The PDK used here is IHP SG13G2 with a modified .lib file: the timing, capacitance and power values were changed, while the .lef, .gds and wire RC files are unchanged. All results below are for the modified .lib, and differ from what the original PDK gives.

## src/rtl/sys_timer.sv

```systemverilog
// Memory-mapped system timer: CTRL/PRESET/COUNT registers, a four-state
// countdown FSM and a maskable interrupt with one-shot and auto-reload modes.
module sys_timer (
  input  logic        clk,
  input  logic        reset,
  input  logic [1:0]  addr,
  input  logic        we,
  input  logic [31:0] din,
  output logic [31:0] dout,
  output logic        irq
);

  typedef enum logic [1:0] {
    IDLE = 2'd0,
    LOAD = 2'd1,
    CNT  = 2'd2,
    INT  = 2'd3
  } state_t;

  localparam logic [1:0] ADDR_CTRL   = 2'd0;
  localparam logic [1:0] ADDR_PRESET = 2'd1;
  localparam logic [1:0] ADDR_COUNT  = 2'd2;
  localparam logic [1:0] MODE_RELOAD = 2'b01;

  state_t      state_r;
  logic [3:0]  ctrl_r;
  logic [31:0] preset_r;
  logic [31:0] count_r;
  logic        flag_r;
  logic        irq_r;

  logic        en_s;
  logic [1:0]  mode_s;
  logic        wr_ctrl_s;
  logic        wr_preset_s;
  logic        enter_int_s;
  logic [3:0]  ctrl_nxt_s;
  logic        flag_nxt_s;

  assign en_s        = ctrl_r[0];
  assign mode_s      = ctrl_r[2:1];
  assign wr_ctrl_s   = we && (addr == ADDR_CTRL);
  assign wr_preset_s = we && (addr == ADDR_PRESET);
  assign enter_int_s = (state_r == CNT) && en_s && (count_r == 32'd0);

  // Next CTRL value: a CPU write beats the hardware EN clear in INT
  always_comb begin
    ctrl_nxt_s = ctrl_r;
    if (wr_ctrl_s) begin
      ctrl_nxt_s = din[3:0];
    end else if ((state_r == INT) && (mode_s != MODE_RELOAD)) begin
      ctrl_nxt_s = {ctrl_r[3:1], 1'b0};
    end else begin
      ctrl_nxt_s = ctrl_r;
    end
  end

  // Next interrupt flag: set on INT entry, cleared by software or by reload
  always_comb begin
    flag_nxt_s = flag_r;
    if (enter_int_s) begin
      flag_nxt_s = 1'b1;
    end else if (wr_ctrl_s || wr_preset_s) begin
      flag_nxt_s = 1'b0;
    end else if ((state_r == INT) && (mode_s == MODE_RELOAD)) begin
      flag_nxt_s = 1'b0;
    end else begin
      flag_nxt_s = flag_r;
    end
  end

  // Register file, countdown FSM and registered interrupt output
  always_ff @(posedge clk) begin
    if (reset) begin
      state_r  <= IDLE;
      ctrl_r   <= 4'd0;
      preset_r <= 32'd0;
      count_r  <= 32'd0;
      flag_r   <= 1'b0;
      irq_r    <= 1'b0;
    end else begin
      ctrl_r <= ctrl_nxt_s;
      flag_r <= flag_nxt_s;
      irq_r  <= flag_nxt_s & ctrl_nxt_s[3];
      if (wr_preset_s) begin
        preset_r <= din;
      end else begin
        preset_r <= preset_r;
      end
      case (state_r)
        IDLE: begin
          if (en_s) begin
            state_r <= LOAD;
          end else begin
            state_r <= IDLE;
          end
        end
        LOAD: begin
          count_r <= preset_r;
          state_r <= CNT;
        end
        CNT: begin
          if (!en_s) begin
            state_r <= IDLE;
          end else if (count_r != 32'd0) begin
            count_r <= count_r - 32'd1;
          end else begin
            state_r <= INT;
          end
        end
        INT: begin
          if (mode_s == MODE_RELOAD) begin
            state_r <= LOAD;
          end else begin
            state_r <= IDLE;
          end
        end
        default: begin
          state_r <= IDLE;
        end
      endcase
    end
  end

  // Combinational read mux; unused upper CTRL bits and addr 3 read as zero
  always_comb begin
    dout = 32'd0;
    case (addr)
      ADDR_CTRL:   dout = {28'd0, ctrl_r};
      ADDR_PRESET: dout = preset_r;
      ADDR_COUNT:  dout = count_r;
      default:     dout = 32'd0;
    endcase
  end

  assign irq = irq_r;

endmodule

```

## config.mk

```make
export PLATFORM = ihp-sg13g2
export DESIGN_NAME = sys_timer
export DESIGN_NICKNAME = d
export VERILOG_FILES = /design/src/rtl/sys_timer.sv
export SDC_FILE = /design/constraint.sdc
export NUM_CORES = 1
export LEC_CHECK = 0
export ABC_CLOCK_PERIOD_IN_PS = 3800
export BUFFER_PORTS_ARGS = -buffer_cell sg13g2_buf_2
export CAP_MARGIN = 20
export CORE_MARGIN = 20
export CORE_UTILIZATION = 30
export DETAILED_ROUTE_END_ITERATION = 8
export GPL_TIMING_DRIVEN = 0
export LIB_FILES = /design/modified/sg13g2_stdcell_typ_1p20V_25C.lib
export SLEW_MARGIN = 25
export SYNTH_ARGS = -nofsm -noshare
export SYNTH_HDL_FRONTEND = slang
export SYNTH_SLANG_ARGS = --single-unit
```

## constraint.sdc

```tcl
create_clock -name clk -period 3.8 [get_ports clk]
set_input_delay 0.19 -clock clk [delete_from_list [all_inputs] [get_ports clk]]
set_output_delay 0.19 -clock clk [all_outputs]
set_load 0.1 [all_outputs]
```

## ihp-sg13g2_excerpts/config.mk

```make
# Excerpt of ihp-sg13g2/config.mk
# A value set with ?= is a default, which the design's own settings replace.
export DONT_USE_CELLS += \
sg13g2_lgcp_1 \
sg13g2_sighold \
sg13g2_slgcp_1 \
sg13g2_dfrbp_2
export IO_PLACER_V ?= Metal2
export IO_PLACER_H ?= Metal3
export CORE_MARGIN ?= 17.5
export PLACE_DENSITY ?= 0.65
export MIN_ROUTING_LAYER    ?= Metal2
export MAX_ROUTING_LAYER    ?= Metal5
```

## ihp-sg13g2_excerpts/tech.lef

```lef
# Excerpt of ihp-sg13g2/lef/sg13g2_tech.lef
LAYER Metal1
  TYPE ROUTING ;
  DIRECTION HORIZONTAL ;
  PITCH 0.42 ;
  WIDTH 0.16 ;
END Metal1
LAYER Metal2
  TYPE ROUTING ;
  DIRECTION VERTICAL ;
  PITCH 0.48 ;
  WIDTH 0.20 ;
END Metal2
LAYER Metal3
  TYPE ROUTING ;
  DIRECTION HORIZONTAL ;
  PITCH 0.42 ;
  WIDTH 0.20 ;
END Metal3
LAYER Metal4
  TYPE ROUTING ;
  DIRECTION VERTICAL ;
  PITCH 0.48 ;
  WIDTH 0.20 ;
END Metal4
LAYER Metal5
  TYPE ROUTING ;
  DIRECTION HORIZONTAL ;
  PITCH 0.42 ;
  WIDTH 0.20 ;
END Metal5
# Excerpt of ihp-sg13g2/lef/sg13g2_stdcell.lef
SITE CoreSite
  CLASS CORE ;
  SIZE 0.48 BY 3.78 ;
END CoreSite
```

## ihp-sg13g2_excerpts/setRC.tcl

```tcl
# Excerpt of ihp-sg13g2/setRC.tcl
# Resistance in kohm and capacitance in pF, per um of wire. Final timing uses extracted values instead.
set_layer_rc -layer Metal2 -resistance 2.53519E-03 -capacitance 1.69121E-04
set_layer_rc -layer Metal3 -resistance 1.54329E-03 -capacitance 1.82832E-04
set_layer_rc -layer Metal4 -resistance 6.31424E-04 -capacitance 1.66454E-04
set_layer_rc -layer Metal5 -resistance 6.84051E-04 -capacitance 8.57431E-05
set_wire_rc -signal -resistance 2.07259E-03 -capacitance 1.73072E-04
set_wire_rc -clock -resistance 2.48603E-03 -capacitance 1.44812E-04
```

## ihp-sg13g2_excerpts/modified/cells.lib

```liberty
/* modified .lib: these are not the original PDK's values */
/* Excerpt of the modified library that the flow read. It holds, for a selection of cell families,
   the type with the most total area after synthesis. Some cells of the worst setup path after
   layout are included. Some of that path's arcs have their delay table, with only the index points
   near the path's slews and loads. Further tables are examples, with their first few index points
   only. Other cells, attributes and tables are omitted. */
/* /design/modified/sg13g2_stdcell_typ_1p20V_25C.lib (modified) */
library (sg13g2_stdcell_typ_1p20V_25C) {
  delay_model : table_lookup;
  capacitive_load_unit (1,pf);
  leakage_power_unit : "1pW";
  time_unit : "1ns";
  voltage_unit : "1V";
  nom_voltage : 1.2;
  power_lut_template (POWER_7x7ds1) {
    variable_1 : input_transition_time;
    variable_2 : total_output_net_capacitance;
  }
  lu_table_template (TIMING_DELAY_7x7ds1) {
    variable_1 : input_net_transition;
    variable_2 : total_output_net_capacitance;
  }
  power_lut_template (passive_POWER_7x1ds1) {
    variable_1 : input_transition_time;
  }
  cell (sg13g2_a21oi_1) {
    area : 9.072;
    cell_leakage_power : 201.48;
    pin (Y) {
      direction : "output";
      function : "!((A1*A2)+B1)";
      max_capacitance : 0.3;
      timing () {
        related_pin : "A2";
        timing_sense : negative_unate;
        timing_type : combinational;
        cell_fall (TIMING_DELAY_7x7ds1) {
          index_1 ("0.174, 0.3294, 0.6408");
          index_2 ("0.001, 0.0234");
          values ( \
            "0.147244, 0.334756", \
            "0.189635, 0.420624", \
            "0.247283, 0.555165" \
          );
        }
      }
      internal_power () {
        related_pin : "B1";
        rise_power (POWER_7x7ds1) {
          index_1 ("0.0186, 0.0966, 0.174");
          index_2 ("0.001, 0.0234, 0.039");
          values ( \
            "0.00321898, 0.00386123, 0.00380199", \
            "0.00313366, 0.00350401, 0.00357296", \
            "0.0033547, 0.00339413, 0.00347954" \
          );
        }
      }
    }
    pin (A1) {
      direction : "input";
      capacitance : 0.00331531;
      rise_capacitance : 0.00328451;
      fall_capacitance : 0.00334611;
    }
    pin (A2) {
      direction : "input";
      capacitance : 0.00335444;
      rise_capacitance : 0.0034054;
      fall_capacitance : 0.00330348;
    }
    pin (B1) {
      direction : "input";
      capacitance : 0.00316612;
      rise_capacitance : 0.00324368;
      fall_capacitance : 0.00308857;
    }
  }
  cell (sg13g2_and2_1) {
    area : 9.072;
    cell_leakage_power : 145.867;
    pin (X) {
      direction : "output";
      function : "(A*B)";
      max_capacitance : 0.3;
    }
    pin (A) {
      direction : "input";
      capacitance : 0.00322905;
      rise_capacitance : 0.00323135;
      fall_capacitance : 0.00322674;
    }
    pin (B) {
      direction : "input";
      capacitance : 0.00322087;
      rise_capacitance : 0.00328866;
      fall_capacitance : 0.00315308;
    }
  }
  cell (sg13g2_and4_2) {
    area : 16.3296;
    pin (X) {
      direction : "output";
      function : "(A*B*C*D)";
      max_capacitance : 0.6;
      timing () {
        related_pin : "C";
        timing_sense : positive_unate;
        timing_type : combinational;
        cell_rise (TIMING_DELAY_7x7ds1) {
          index_1 ("0.0186, 0.0966");
          index_2 ("0.001, 0.0468, 0.078");
          values ( \
            "0.280614, 0.449405, 0.530986", \
            "0.330206, 0.500242, 0.582223" \
          );
        }
      }
    }
    pin (A) {
      direction : "input";
      capacitance : 0.00301456;
      rise_capacitance : 0.00300349;
      fall_capacitance : 0.00302565;
    }
    pin (B) {
      direction : "input";
      capacitance : 0.00316558;
      rise_capacitance : 0.00321528;
      fall_capacitance : 0.00311588;
    }
    pin (C) {
      direction : "input";
      capacitance : 0.0031628;
      rise_capacitance : 0.00322426;
      fall_capacitance : 0.00310133;
    }
    pin (D) {
      direction : "input";
      capacitance : 0.00317132;
      rise_capacitance : 0.00324474;
      fall_capacitance : 0.0030979;
    }
  }
  cell (sg13g2_buf_1) {
    area : 7.2576;
    cell_leakage_power : 137.896;
    pin (X) {
      direction : "output";
      function : "A";
      max_capacitance : 0.3;
    }
    pin (A) {
      direction : "input";
      capacitance : 0.00215022;
      rise_capacitance : 0.00217809;
      fall_capacitance : 0.00212235;
    }
  }
  cell (sg13g2_buf_16) {
    area : 45.36;
    pin (X) {
      direction : "output";
      function : "A";
      max_capacitance : 4.8;
      timing () {
        related_pin : "A";
        timing_sense : positive_unate;
        timing_type : combinational;
        cell_rise (TIMING_DELAY_7x7ds1) {
          index_1 ("0.0186, 0.0966");
          index_2 ("0.001, 0.3744");
          values ( \
            "0.0654844, 0.152032", \
            "0.109524, 0.197468" \
          );
        }
      }
    }
    pin (A) {
      direction : "input";
      capacitance : 0.0161974;
      rise_capacitance : 0.016469;
      fall_capacitance : 0.0159258;
    }
  }
  cell (sg13g2_dfrbpq_1) {
    area : 48.9888;
    cell_leakage_power : 638.145;
    pin (Q) {
      direction : "output";
      function : "IQ";
      max_capacitance : 0.3;
      timing () {
        related_pin : "CLK";
        timing_sense : non_unate;
        timing_type : rising_edge;
        cell_fall (TIMING_DELAY_7x7ds1) {
          index_1 ("0.0186, 0.0966, 0.174");
          index_2 ("0.001, 0.0234");
          values ( \
            "0.141942, 0.192389", \
            "0.176542, 0.227105", \
            "0.199803, 0.250338" \
          );
        }
      }
    }
    pin (CLK) {
      direction : "input";
      capacitance : 0.00407143;
      rise_capacitance : 0.00436494;
      fall_capacitance : 0.00372899;
      internal_power () {
        rise_power (passive_POWER_7x1ds1) {
          index_1 ("0.0186, 0.0966");
          values ( \
            "0.00850604, 0.00820859" \
          );
        }
      }
    }
    pin (D) {
      direction : "input";
      capacitance : 0.00208684;
      rise_capacitance : 0.00207201;
      fall_capacitance : 0.00210169;
    }
    pin (RESET_B) {
      direction : "input";
      capacitance : 0.00747739;
      rise_capacitance : 0.00749199;
      fall_capacitance : 0.00746522;
    }
    ff (IQ,IQN) {
      clear : "RESET_B'";
      clocked_on : "CLK";
      next_state : "D";
    }
  }
  cell (sg13g2_inv_1) {
    area : 5.4432;
    cell_leakage_power : 64.2633;
    pin (Y) {
      direction : "output";
      function : "!(A)";
      max_capacitance : 0.3;
      timing () {
        related_pin : "A";
        timing_sense : negative_unate;
        timing_type : combinational;
        cell_rise (TIMING_DELAY_7x7ds1) {
          index_1 ("0.0186, 0.0966");
          index_2 ("0.001, 0.0234");
          values ( \
            "0.0197421, 0.081501", \
            "0.0382401, 0.122284" \
          );
        }
      }
    }
    pin (A) {
      direction : "input";
      capacitance : 0.0029248;
      rise_capacitance : 0.00297758;
      fall_capacitance : 0.00287202;
    }
  }
  cell (sg13g2_mux2_1) {
    area : 18.144;
    cell_leakage_power : 283.29;
    pin (X) {
      direction : "output";
      function : "(!S*A0)+(S*A1)";
      max_capacitance : 0.3;
      timing () {
        related_pin : "A0";
        timing_sense : positive_unate;
        timing_type : combinational;
        cell_rise (TIMING_DELAY_7x7ds1) {
          index_1 ("0.0186, 0.0966, 0.174");
          index_2 ("0.001, 0.0234, 0.039");
          values ( \
            "0.0793178, 0.150218, 0.194784", \
            "0.114972, 0.186207, 0.23087", \
            "0.139235, 0.211366, 0.256173" \
          );
        }
      }
    }
    pin (A0) {
      direction : "input";
      capacitance : 0.00372594;
      rise_capacitance : 0.00378283;
      fall_capacitance : 0.00366903;
    }
    pin (A1) {
      direction : "input";
      capacitance : 0.00386538;
      rise_capacitance : 0.00392205;
      fall_capacitance : 0.00380871;
    }
    pin (S) {
      direction : "input";
      capacitance : 0.00676742;
      rise_capacitance : 0.00682943;
      fall_capacitance : 0.0067054;
    }
  }
  cell (sg13g2_nand2_1) {
    area : 7.2576;
    cell_leakage_power : 101.557;
    pin (Y) {
      direction : "output";
      function : "!(A*B)";
      max_capacitance : 0.3;
      timing () {
        related_pin : "A";
        timing_sense : negative_unate;
        timing_type : combinational;
        cell_rise (TIMING_DELAY_7x7ds1) {
          index_1 ("0.0186, 0.0966");
          index_2 ("0.001, 0.0234");
          values ( \
            "0.0261257, 0.0998893", \
            "0.0502614, 0.14894" \
          );
        }
      }
      internal_power () {
        related_pin : "B";
        rise_power (POWER_7x7ds1) {
          index_1 ("0.0186, 0.0966");
          index_2 ("0.001, 0.0234");
          values ( \
            "0.00222505, 0.00239335", \
            "0.00205104, 0.00223807" \
          );
        }
      }
    }
    pin (A) {
      direction : "input";
      capacitance : 0.00317452;
      rise_capacitance : 0.0032204;
      fall_capacitance : 0.00312864;
    }
    pin (B) {
      direction : "input";
      capacitance : 0.00327593;
      rise_capacitance : 0.00340563;
      fall_capacitance : 0.00314622;
    }
  }
  cell (sg13g2_nor2_1) {
    area : 7.2576;
    cell_leakage_power : 136.824;
    pin (Y) {
      direction : "output";
      function : "!(A+B)";
      max_capacitance : 0.3;
    }
    pin (A) {
      direction : "input";
      capacitance : 0.00367922;
      rise_capacitance : 0.00364474;
      fall_capacitance : 0.00371371;
    }
    pin (B) {
      direction : "input";
      capacitance : 0.00353206;
      rise_capacitance : 0.00362125;
      fall_capacitance : 0.00344286;
    }
  }
  cell (sg13g2_nor3_2) {
    area : 16.3296;
    pin (Y) {
      direction : "output";
      function : "!(A+B+C)";
      max_capacitance : 0.6;
      timing () {
        related_pin : "A";
        timing_sense : negative_unate;
        timing_type : combinational;
        cell_rise (TIMING_DELAY_7x7ds1) {
          index_1 ("0.0186, 0.0966");
          index_2 ("0.001, 0.0468");
          values ( \
            "0.106127, 0.41726", \
            "0.144233, 0.458844" \
          );
        }
      }
    }
    pin (A) {
      direction : "input";
      capacitance : 0.00696922;
      rise_capacitance : 0.00688963;
      fall_capacitance : 0.00704882;
    }
    pin (B) {
      direction : "input";
      capacitance : 0.00695968;
      rise_capacitance : 0.00695768;
      fall_capacitance : 0.00696166;
    }
    pin (C) {
      direction : "input";
      capacitance : 0.00674194;
      rise_capacitance : 0.00694921;
      fall_capacitance : 0.00653465;
    }
  }
  cell (sg13g2_o21ai_1) {
    area : 9.072;
    cell_leakage_power : 162.099;
    pin (Y) {
      direction : "output";
      function : "!((A1+A2)*B1)";
      max_capacitance : 0.3;
      timing () {
        related_pin : "A1";
        timing_sense : negative_unate;
        timing_type : combinational;
        cell_rise (TIMING_DELAY_7x7ds1) {
          index_1 ("0.0186, 0.0966, 0.174");
          index_2 ("0.001, 0.0234");
          values ( \
            "0.0681783, 0.2281", \
            "0.0972553, 0.261153", \
            "0.116162, 0.28944" \
          );
        }
      }
    }
    pin (A1) {
      direction : "input";
      capacitance : 0.00461902;
      rise_capacitance : 0.00474593;
      fall_capacitance : 0.00449212;
    }
    pin (A2) {
      direction : "input";
      capacitance : 0.00457662;
      rise_capacitance : 0.00483273;
      fall_capacitance : 0.00432051;
    }
    pin (B1) {
      direction : "input";
      capacitance : 0.00439719;
      rise_capacitance : 0.00452048;
      fall_capacitance : 0.00427391;
    }
  }
  cell (sg13g2_or2_1) {
    area : 9.072;
    cell_leakage_power : 117.193;
    pin (X) {
      direction : "output";
      function : "(A+B)";
      max_capacitance : 0.3;
      timing () {
        related_pin : "B";
        timing_sense : positive_unate;
        timing_type : combinational;
        cell_rise (TIMING_DELAY_7x7ds1) {
          index_1 ("0.0966, 0.174, 0.3294");
          index_2 ("0.001, 0.0234");
          values ( \
            "0.0967284, 0.171009", \
            "0.120728, 0.195953", \
            "0.153913, 0.233024" \
          );
        }
      }
    }
    pin (A) {
      direction : "input";
      capacitance : 0.00266625;
      rise_capacitance : 0.00265604;
      fall_capacitance : 0.00267645;
    }
    pin (B) {
      direction : "input";
      capacitance : 0.00248089;
      rise_capacitance : 0.00253688;
      fall_capacitance : 0.00242489;
    }
  }
  cell (sg13g2_tiehi) {
    area : 7.2576;
    cell_leakage_power : 92.9058;
    pin (L_HI) {
      direction : "output";
      function : "1";
    }
  }
}
```

Results with the modified .lib:
Use of the excerpt's cells after synthesis
{ "synth_cell_usage": {"columns": ["cell", "n", "total_area_um2"], "rows": [
  ["dfrbpq_1", 72, 3527.2],
  ["a21oi_1", 90, 816.5],
  ["nand2_1", 101, 733.0],
  ["o21ai_1", 53, 480.8],
  ["buf_1", 48, 348.4],
  ["nor2_1", 29, 210.5],
  ["and2_1", 20, 181.4],
  ["inv_1", 33, 179.6],
  ["mux2_1", 4, 72.6],
  ["or2_1", 8, 72.6],
  ["buf_16", 1, 45.4],
  ["and4_2", 1, 16.3],
  ["nor3_2", 1, 16.3],
  ["tiehi", 1, 7.3],
  ["types not in the excerpt (19)", 117, 1305.1],
  ["total", 579, 8012.9]
]} }

Slew, load and delay along the final worst setup path
Loads are pin plus wire capacitance. Wire resistance can move a delay away from a plain table lookup.
{ "layout_path_start": {"path_type": "flip-flop to flip-flop", "launch_clk_at_ns": 0.3451} }
{ "layout_arcs": {"columns": ["cell", "pins", "edges", "wire_delay_in_ns", "input_transition_ns", "output_load_pF", "arc_delay_ns"], "rows": [
  ["dfrbpq_1", "CLK->Q", "rise->fall", 0.0000, 0.0359, 0.0084, 0.1662],
  ["buf_8", "A->X", "fall->fall", 0.0000, 0.0318, 0.0419, 0.0977],
  ["nor3_2", "A->Y", "fall->rise", 0.0010, 0.0357, 0.0433, 0.4018],
  ["and4_1", "A->X", "rise->rise", 0.0012, 0.4515, 0.0044, 0.4101],
  ["buf_4", "A->X", "rise->rise", 0.0000, 0.0935, 0.0270, 0.1548],
  ["and4_2", "C->X", "rise->rise", 0.0004, 0.0523, 0.0202, 0.3728],
  ["or2_1", "B->X", "rise->rise", 0.0002, 0.1289, 0.0088, 0.1329],
  ["buf_8", "A->X", "rise->rise", 0.0000, 0.0609, 0.0365, 0.1057],
  ["buf_16", "A->X", "rise->rise", 0.0004, 0.0378, 0.0228, 0.0813],
  ["buf_1", "A->X", "rise->rise", 0.0004, 0.0239, 0.0575, 0.2485],
  ["a21oi_1", "A2->Y", "rise->fall", 0.0007, 0.2786, 0.0074, 0.2380],
  ["a21oi_1", "A1->Y", "fall->rise", 0.0001, 0.1462, 0.0044, 0.1671]
]} }
{ "layout_path_end": {"arrival_ns": 2.9266, "t_required_ns": 4.0069, "setup_slack_ns": 1.0803} }

Results with the modified .lib:
==> flow_metrics.py <==
metrics = {
    "status": {
        "status": "finished with violations",
        "violations": "fanout limit",
    },
    "min_path": {
        "hold_end": "count_r[21]",
        "min_path_cells": 2,
        "min-delay-start": "reset",
        "min_path_type": "in -> reg",
    },
    "logic_synthesis": {
        "ys_seq_area_share_pct": 44.0,
        "ys_top_cells_by_count": "nand2_1 (101), a21oi_1 (90), dfrbpq_1 (72)",
        "synth_cells": 579,
        "synth_ff_type": "dfrbpq_1",
        "ys_types": 33,
        "syn_avg_cell_area_um2": 13.8,
        "synth_top_area_share_pct": 44.0,
        "netlist_area_mm2": 0.00801,
        "synth_seq_cells": 72,
        "synth-warning-count": 1,
        "synth_most_common_cell": "nand2_1",
        "yosys.area.top_type": "dfrbpq_1",
        "ys_top_cells_by_area": "dfrbpq_1 (44%), a21oi_1 (10%), nand2_1 (9.1%)",
    },
    "cts": {
        "cts.htree.levels": 4,
        "post_cts_resized": 0,
        "cts_tree": "built",
        "cts_hold_buffers": 0,
        "post-cts-setup-buffers": 0,
        "clkLatencyLatePin_ns": 0.35,
        "path_clk_slew_ns": 0.04,
        "cts-root-buf": "buf_8",
        "cts_buffers": 17,
        "clk_path_buf_depth": 2,
        "clock-sinks": 72,
    },
    "floorplan": {
        "rows": 42,
        "die_w_um": 203,
        "nWellTaps": 0,
        "die_y_um": 203,
        "dieArea_mm2": 0.0414,
        "start_util_pct": 30.9,
        "core_mm2": 0.0259,
        "io_pins": 70,
    },
    "critical_path": {
        "worstPathRequired_ns": 4.01,
        "r2r_slack_ns": 1.08,
        "reg2reg_depth": 11,
        "critPathCaptureType": "register",
        "r2r_end": "count_r[0]",
        "worstPathArrival_ns": 2.93,
        "cp_max_fo": 8,
        "criticalPathCategory": "reg -> reg",
        "start_kind": "register",
        "r2r_start": "count_r[0]",
    },
    "detailed_routing": {
        "avgViaCountPerCell": 5.80,
        "firstDrtPassIters": 5,
        "vias": 4512,
        "wl_metal2_mm": 9.99,
        "drt_iter0_markers": 196,
        "antenna_left": 0,
        "highest_layer": "Metal5",
        "route.metal3.wl_mm": 10.3,
        "remaining_drc_errors": 0,
        "wl_per_cell_um": 27.3,
        "wirelength_mm": 21.2,
        "wl_metal4_um": 914,
    },
    "power_and_ir_drop": {
        "power_density_mw_per_mm2": 218,
        "ir_worst_vdd_v": 0.00570,
        "p_leak_nw": 1600,
    },
    "timing": {
        "rsz0062_at_grt": "no",
        "setup_violations": 0,
        "slew_headroom_pct": 82.0,
        "drv_fanout": 1,
        "fmax_mhz": 368,
        "drv_slew": 0,
        "worst_slew_pin_slew_ns": 0.452,
        "finalCritPeriodShare_pct": 71.6,
        "finalCriticalPeriod_ns": 2.72,
        "hold_violations": 0,
        "clock_skew_ns": 0.00649,
        "setup_tns_ns": 0,
    },
    "placement": {
        "gp_routability_congestion": 0.510,
        "place_inst": 753,
        "numPortBuffers": 66,
        "dp_hpwl_mm": 17.0,
    },
    "layout": {
        "antenna_cells": 0,
        "fillerInstances": 1689,
        "fin_cells": 778,
        "drive_gt1_share_pct": 13.9,
        "fin_nets": 809,
        "areaGrowthSynthToFinish_pct": 28.1,
    },
    "grt": {
        "grt_pass1_wl_mm": 32.6,
        "grt-ovfl-total": 0,
        "grt_antenna_before_repair": 0,
        "grt_pass1_vias": 4716,
        "groute.usage.overall_pct": 7.01,
        "grt_max_degree": 17,
    },
    "job": {
        "maxCapViolations": 0,
    },
}
==> cell usage in the layout (no fill, tap or decap), types with 17 or more instances in the layout <==
cell type and n:
and2_1 20, inv_1 33, nor2_1 29, buf_2 70, buf_16 17, dfrbpq_1 72, nand2_1 101, a21oi_1 90
a22oi_1 34, o21ai_1 53, tiehi 72, buf_1 85
==> through the flow <==
step                      cell area (um2)  util (%)  setup slack, ns  hold slack, ns  power, mW
after global routing                10300      39.6            0.924          0.0293       2.29
after CTS                           10300      39.6             1.10          0.0302       2.25
after global placement               9130      35.2             1.47           0.339      0.921
final                               10300      39.6             1.08          0.0487       2.24
after floorplan                      8530         -             1.77           0.322      0.884
after detailed placement             9400      36.3             1.11           0.348      0.930
==> worst max-delay path by stage <==
stage                     startpoint     endpoint  slack [ns]  cells after the start
final                     count_r[0]   count_r[0]        1.08                     11
after detailed placement  count_r[0]   count_r[0]        1.11                     11
after floorplan           count_r[0]  count_r[25]        1.77                     10
after CTS                 count_r[0]   count_r[0]        1.10                     11
after global routing      count_r[0]   count_r[0]        0.92                     11
after global placement    count_r[0]  count_r[25]        1.47                     10
==> logic make-up after synthesis <==
| kind of cell | count (synthesis) | synth area share (%) |
|---|---|---|
| muxes | 4 | 0.906 |
| other | 1 | 0.0906 |
| and+or+nand+nor | 227 | 24.0 |
| AOI/OAI and AO/OA | 181 | 21.5 |
| buffers and inverters | 94 | 9.51 |
| DFF | 72 | 44.0 |
==> area by class of cell <==
class | count | area, um2 | share of cell area, %
Timing Repair Buffer | 103 | 867 | 8.45
Buffer | 61 | 582 | 5.68
Multi-Input combinational cell | 412 | 3720 | 36.2
Sequential cell | 72 | 3530 | 34.4
Clock buffer | 25 | 865 | 8.43
Tie cell | 72 | 523 | 5.09
Inverter | 33 | 180 | 1.75
==> power breakdown <==
group | switching [mW] | total (mW) | internal, mW
combinational | 0.0736 | 0.115 | 0.0414
clock | 0.307 | 1.31 | 1.01
sequential | 0.00687 | 0.807 | 0.800
==> state kept, by name, indices dropped and copies added (netlist names) <==
signal    flops
flag_r        1
state_r       2
ctrl_r        4
irq           1
count_r      32
preset_r     32
==> per-layer routing <==
metal   global-route usage (%)  vias to the layer above
Metal2                    16.0                     2028
Metal4                   0.159                        2
Metal3                    12.3                      142
Metal5                       0                        -
Metal1                       -                     2340
==> worst max-delay path: stages (launching register included) <==
cell	delay [ns]
dfrbpq_1	0.17
buf_8	0.10
nor3_2	0.40
and4_1	0.41
buf_4	0.15
and4_2	0.37
or2_1	0.13
buf_8	0.11
buf_16	0.08
buf_1	0.25
a21oi_1	0.24
a21oi_1	0.17
No activity file was read; power rests on OpenSTA's default activity.
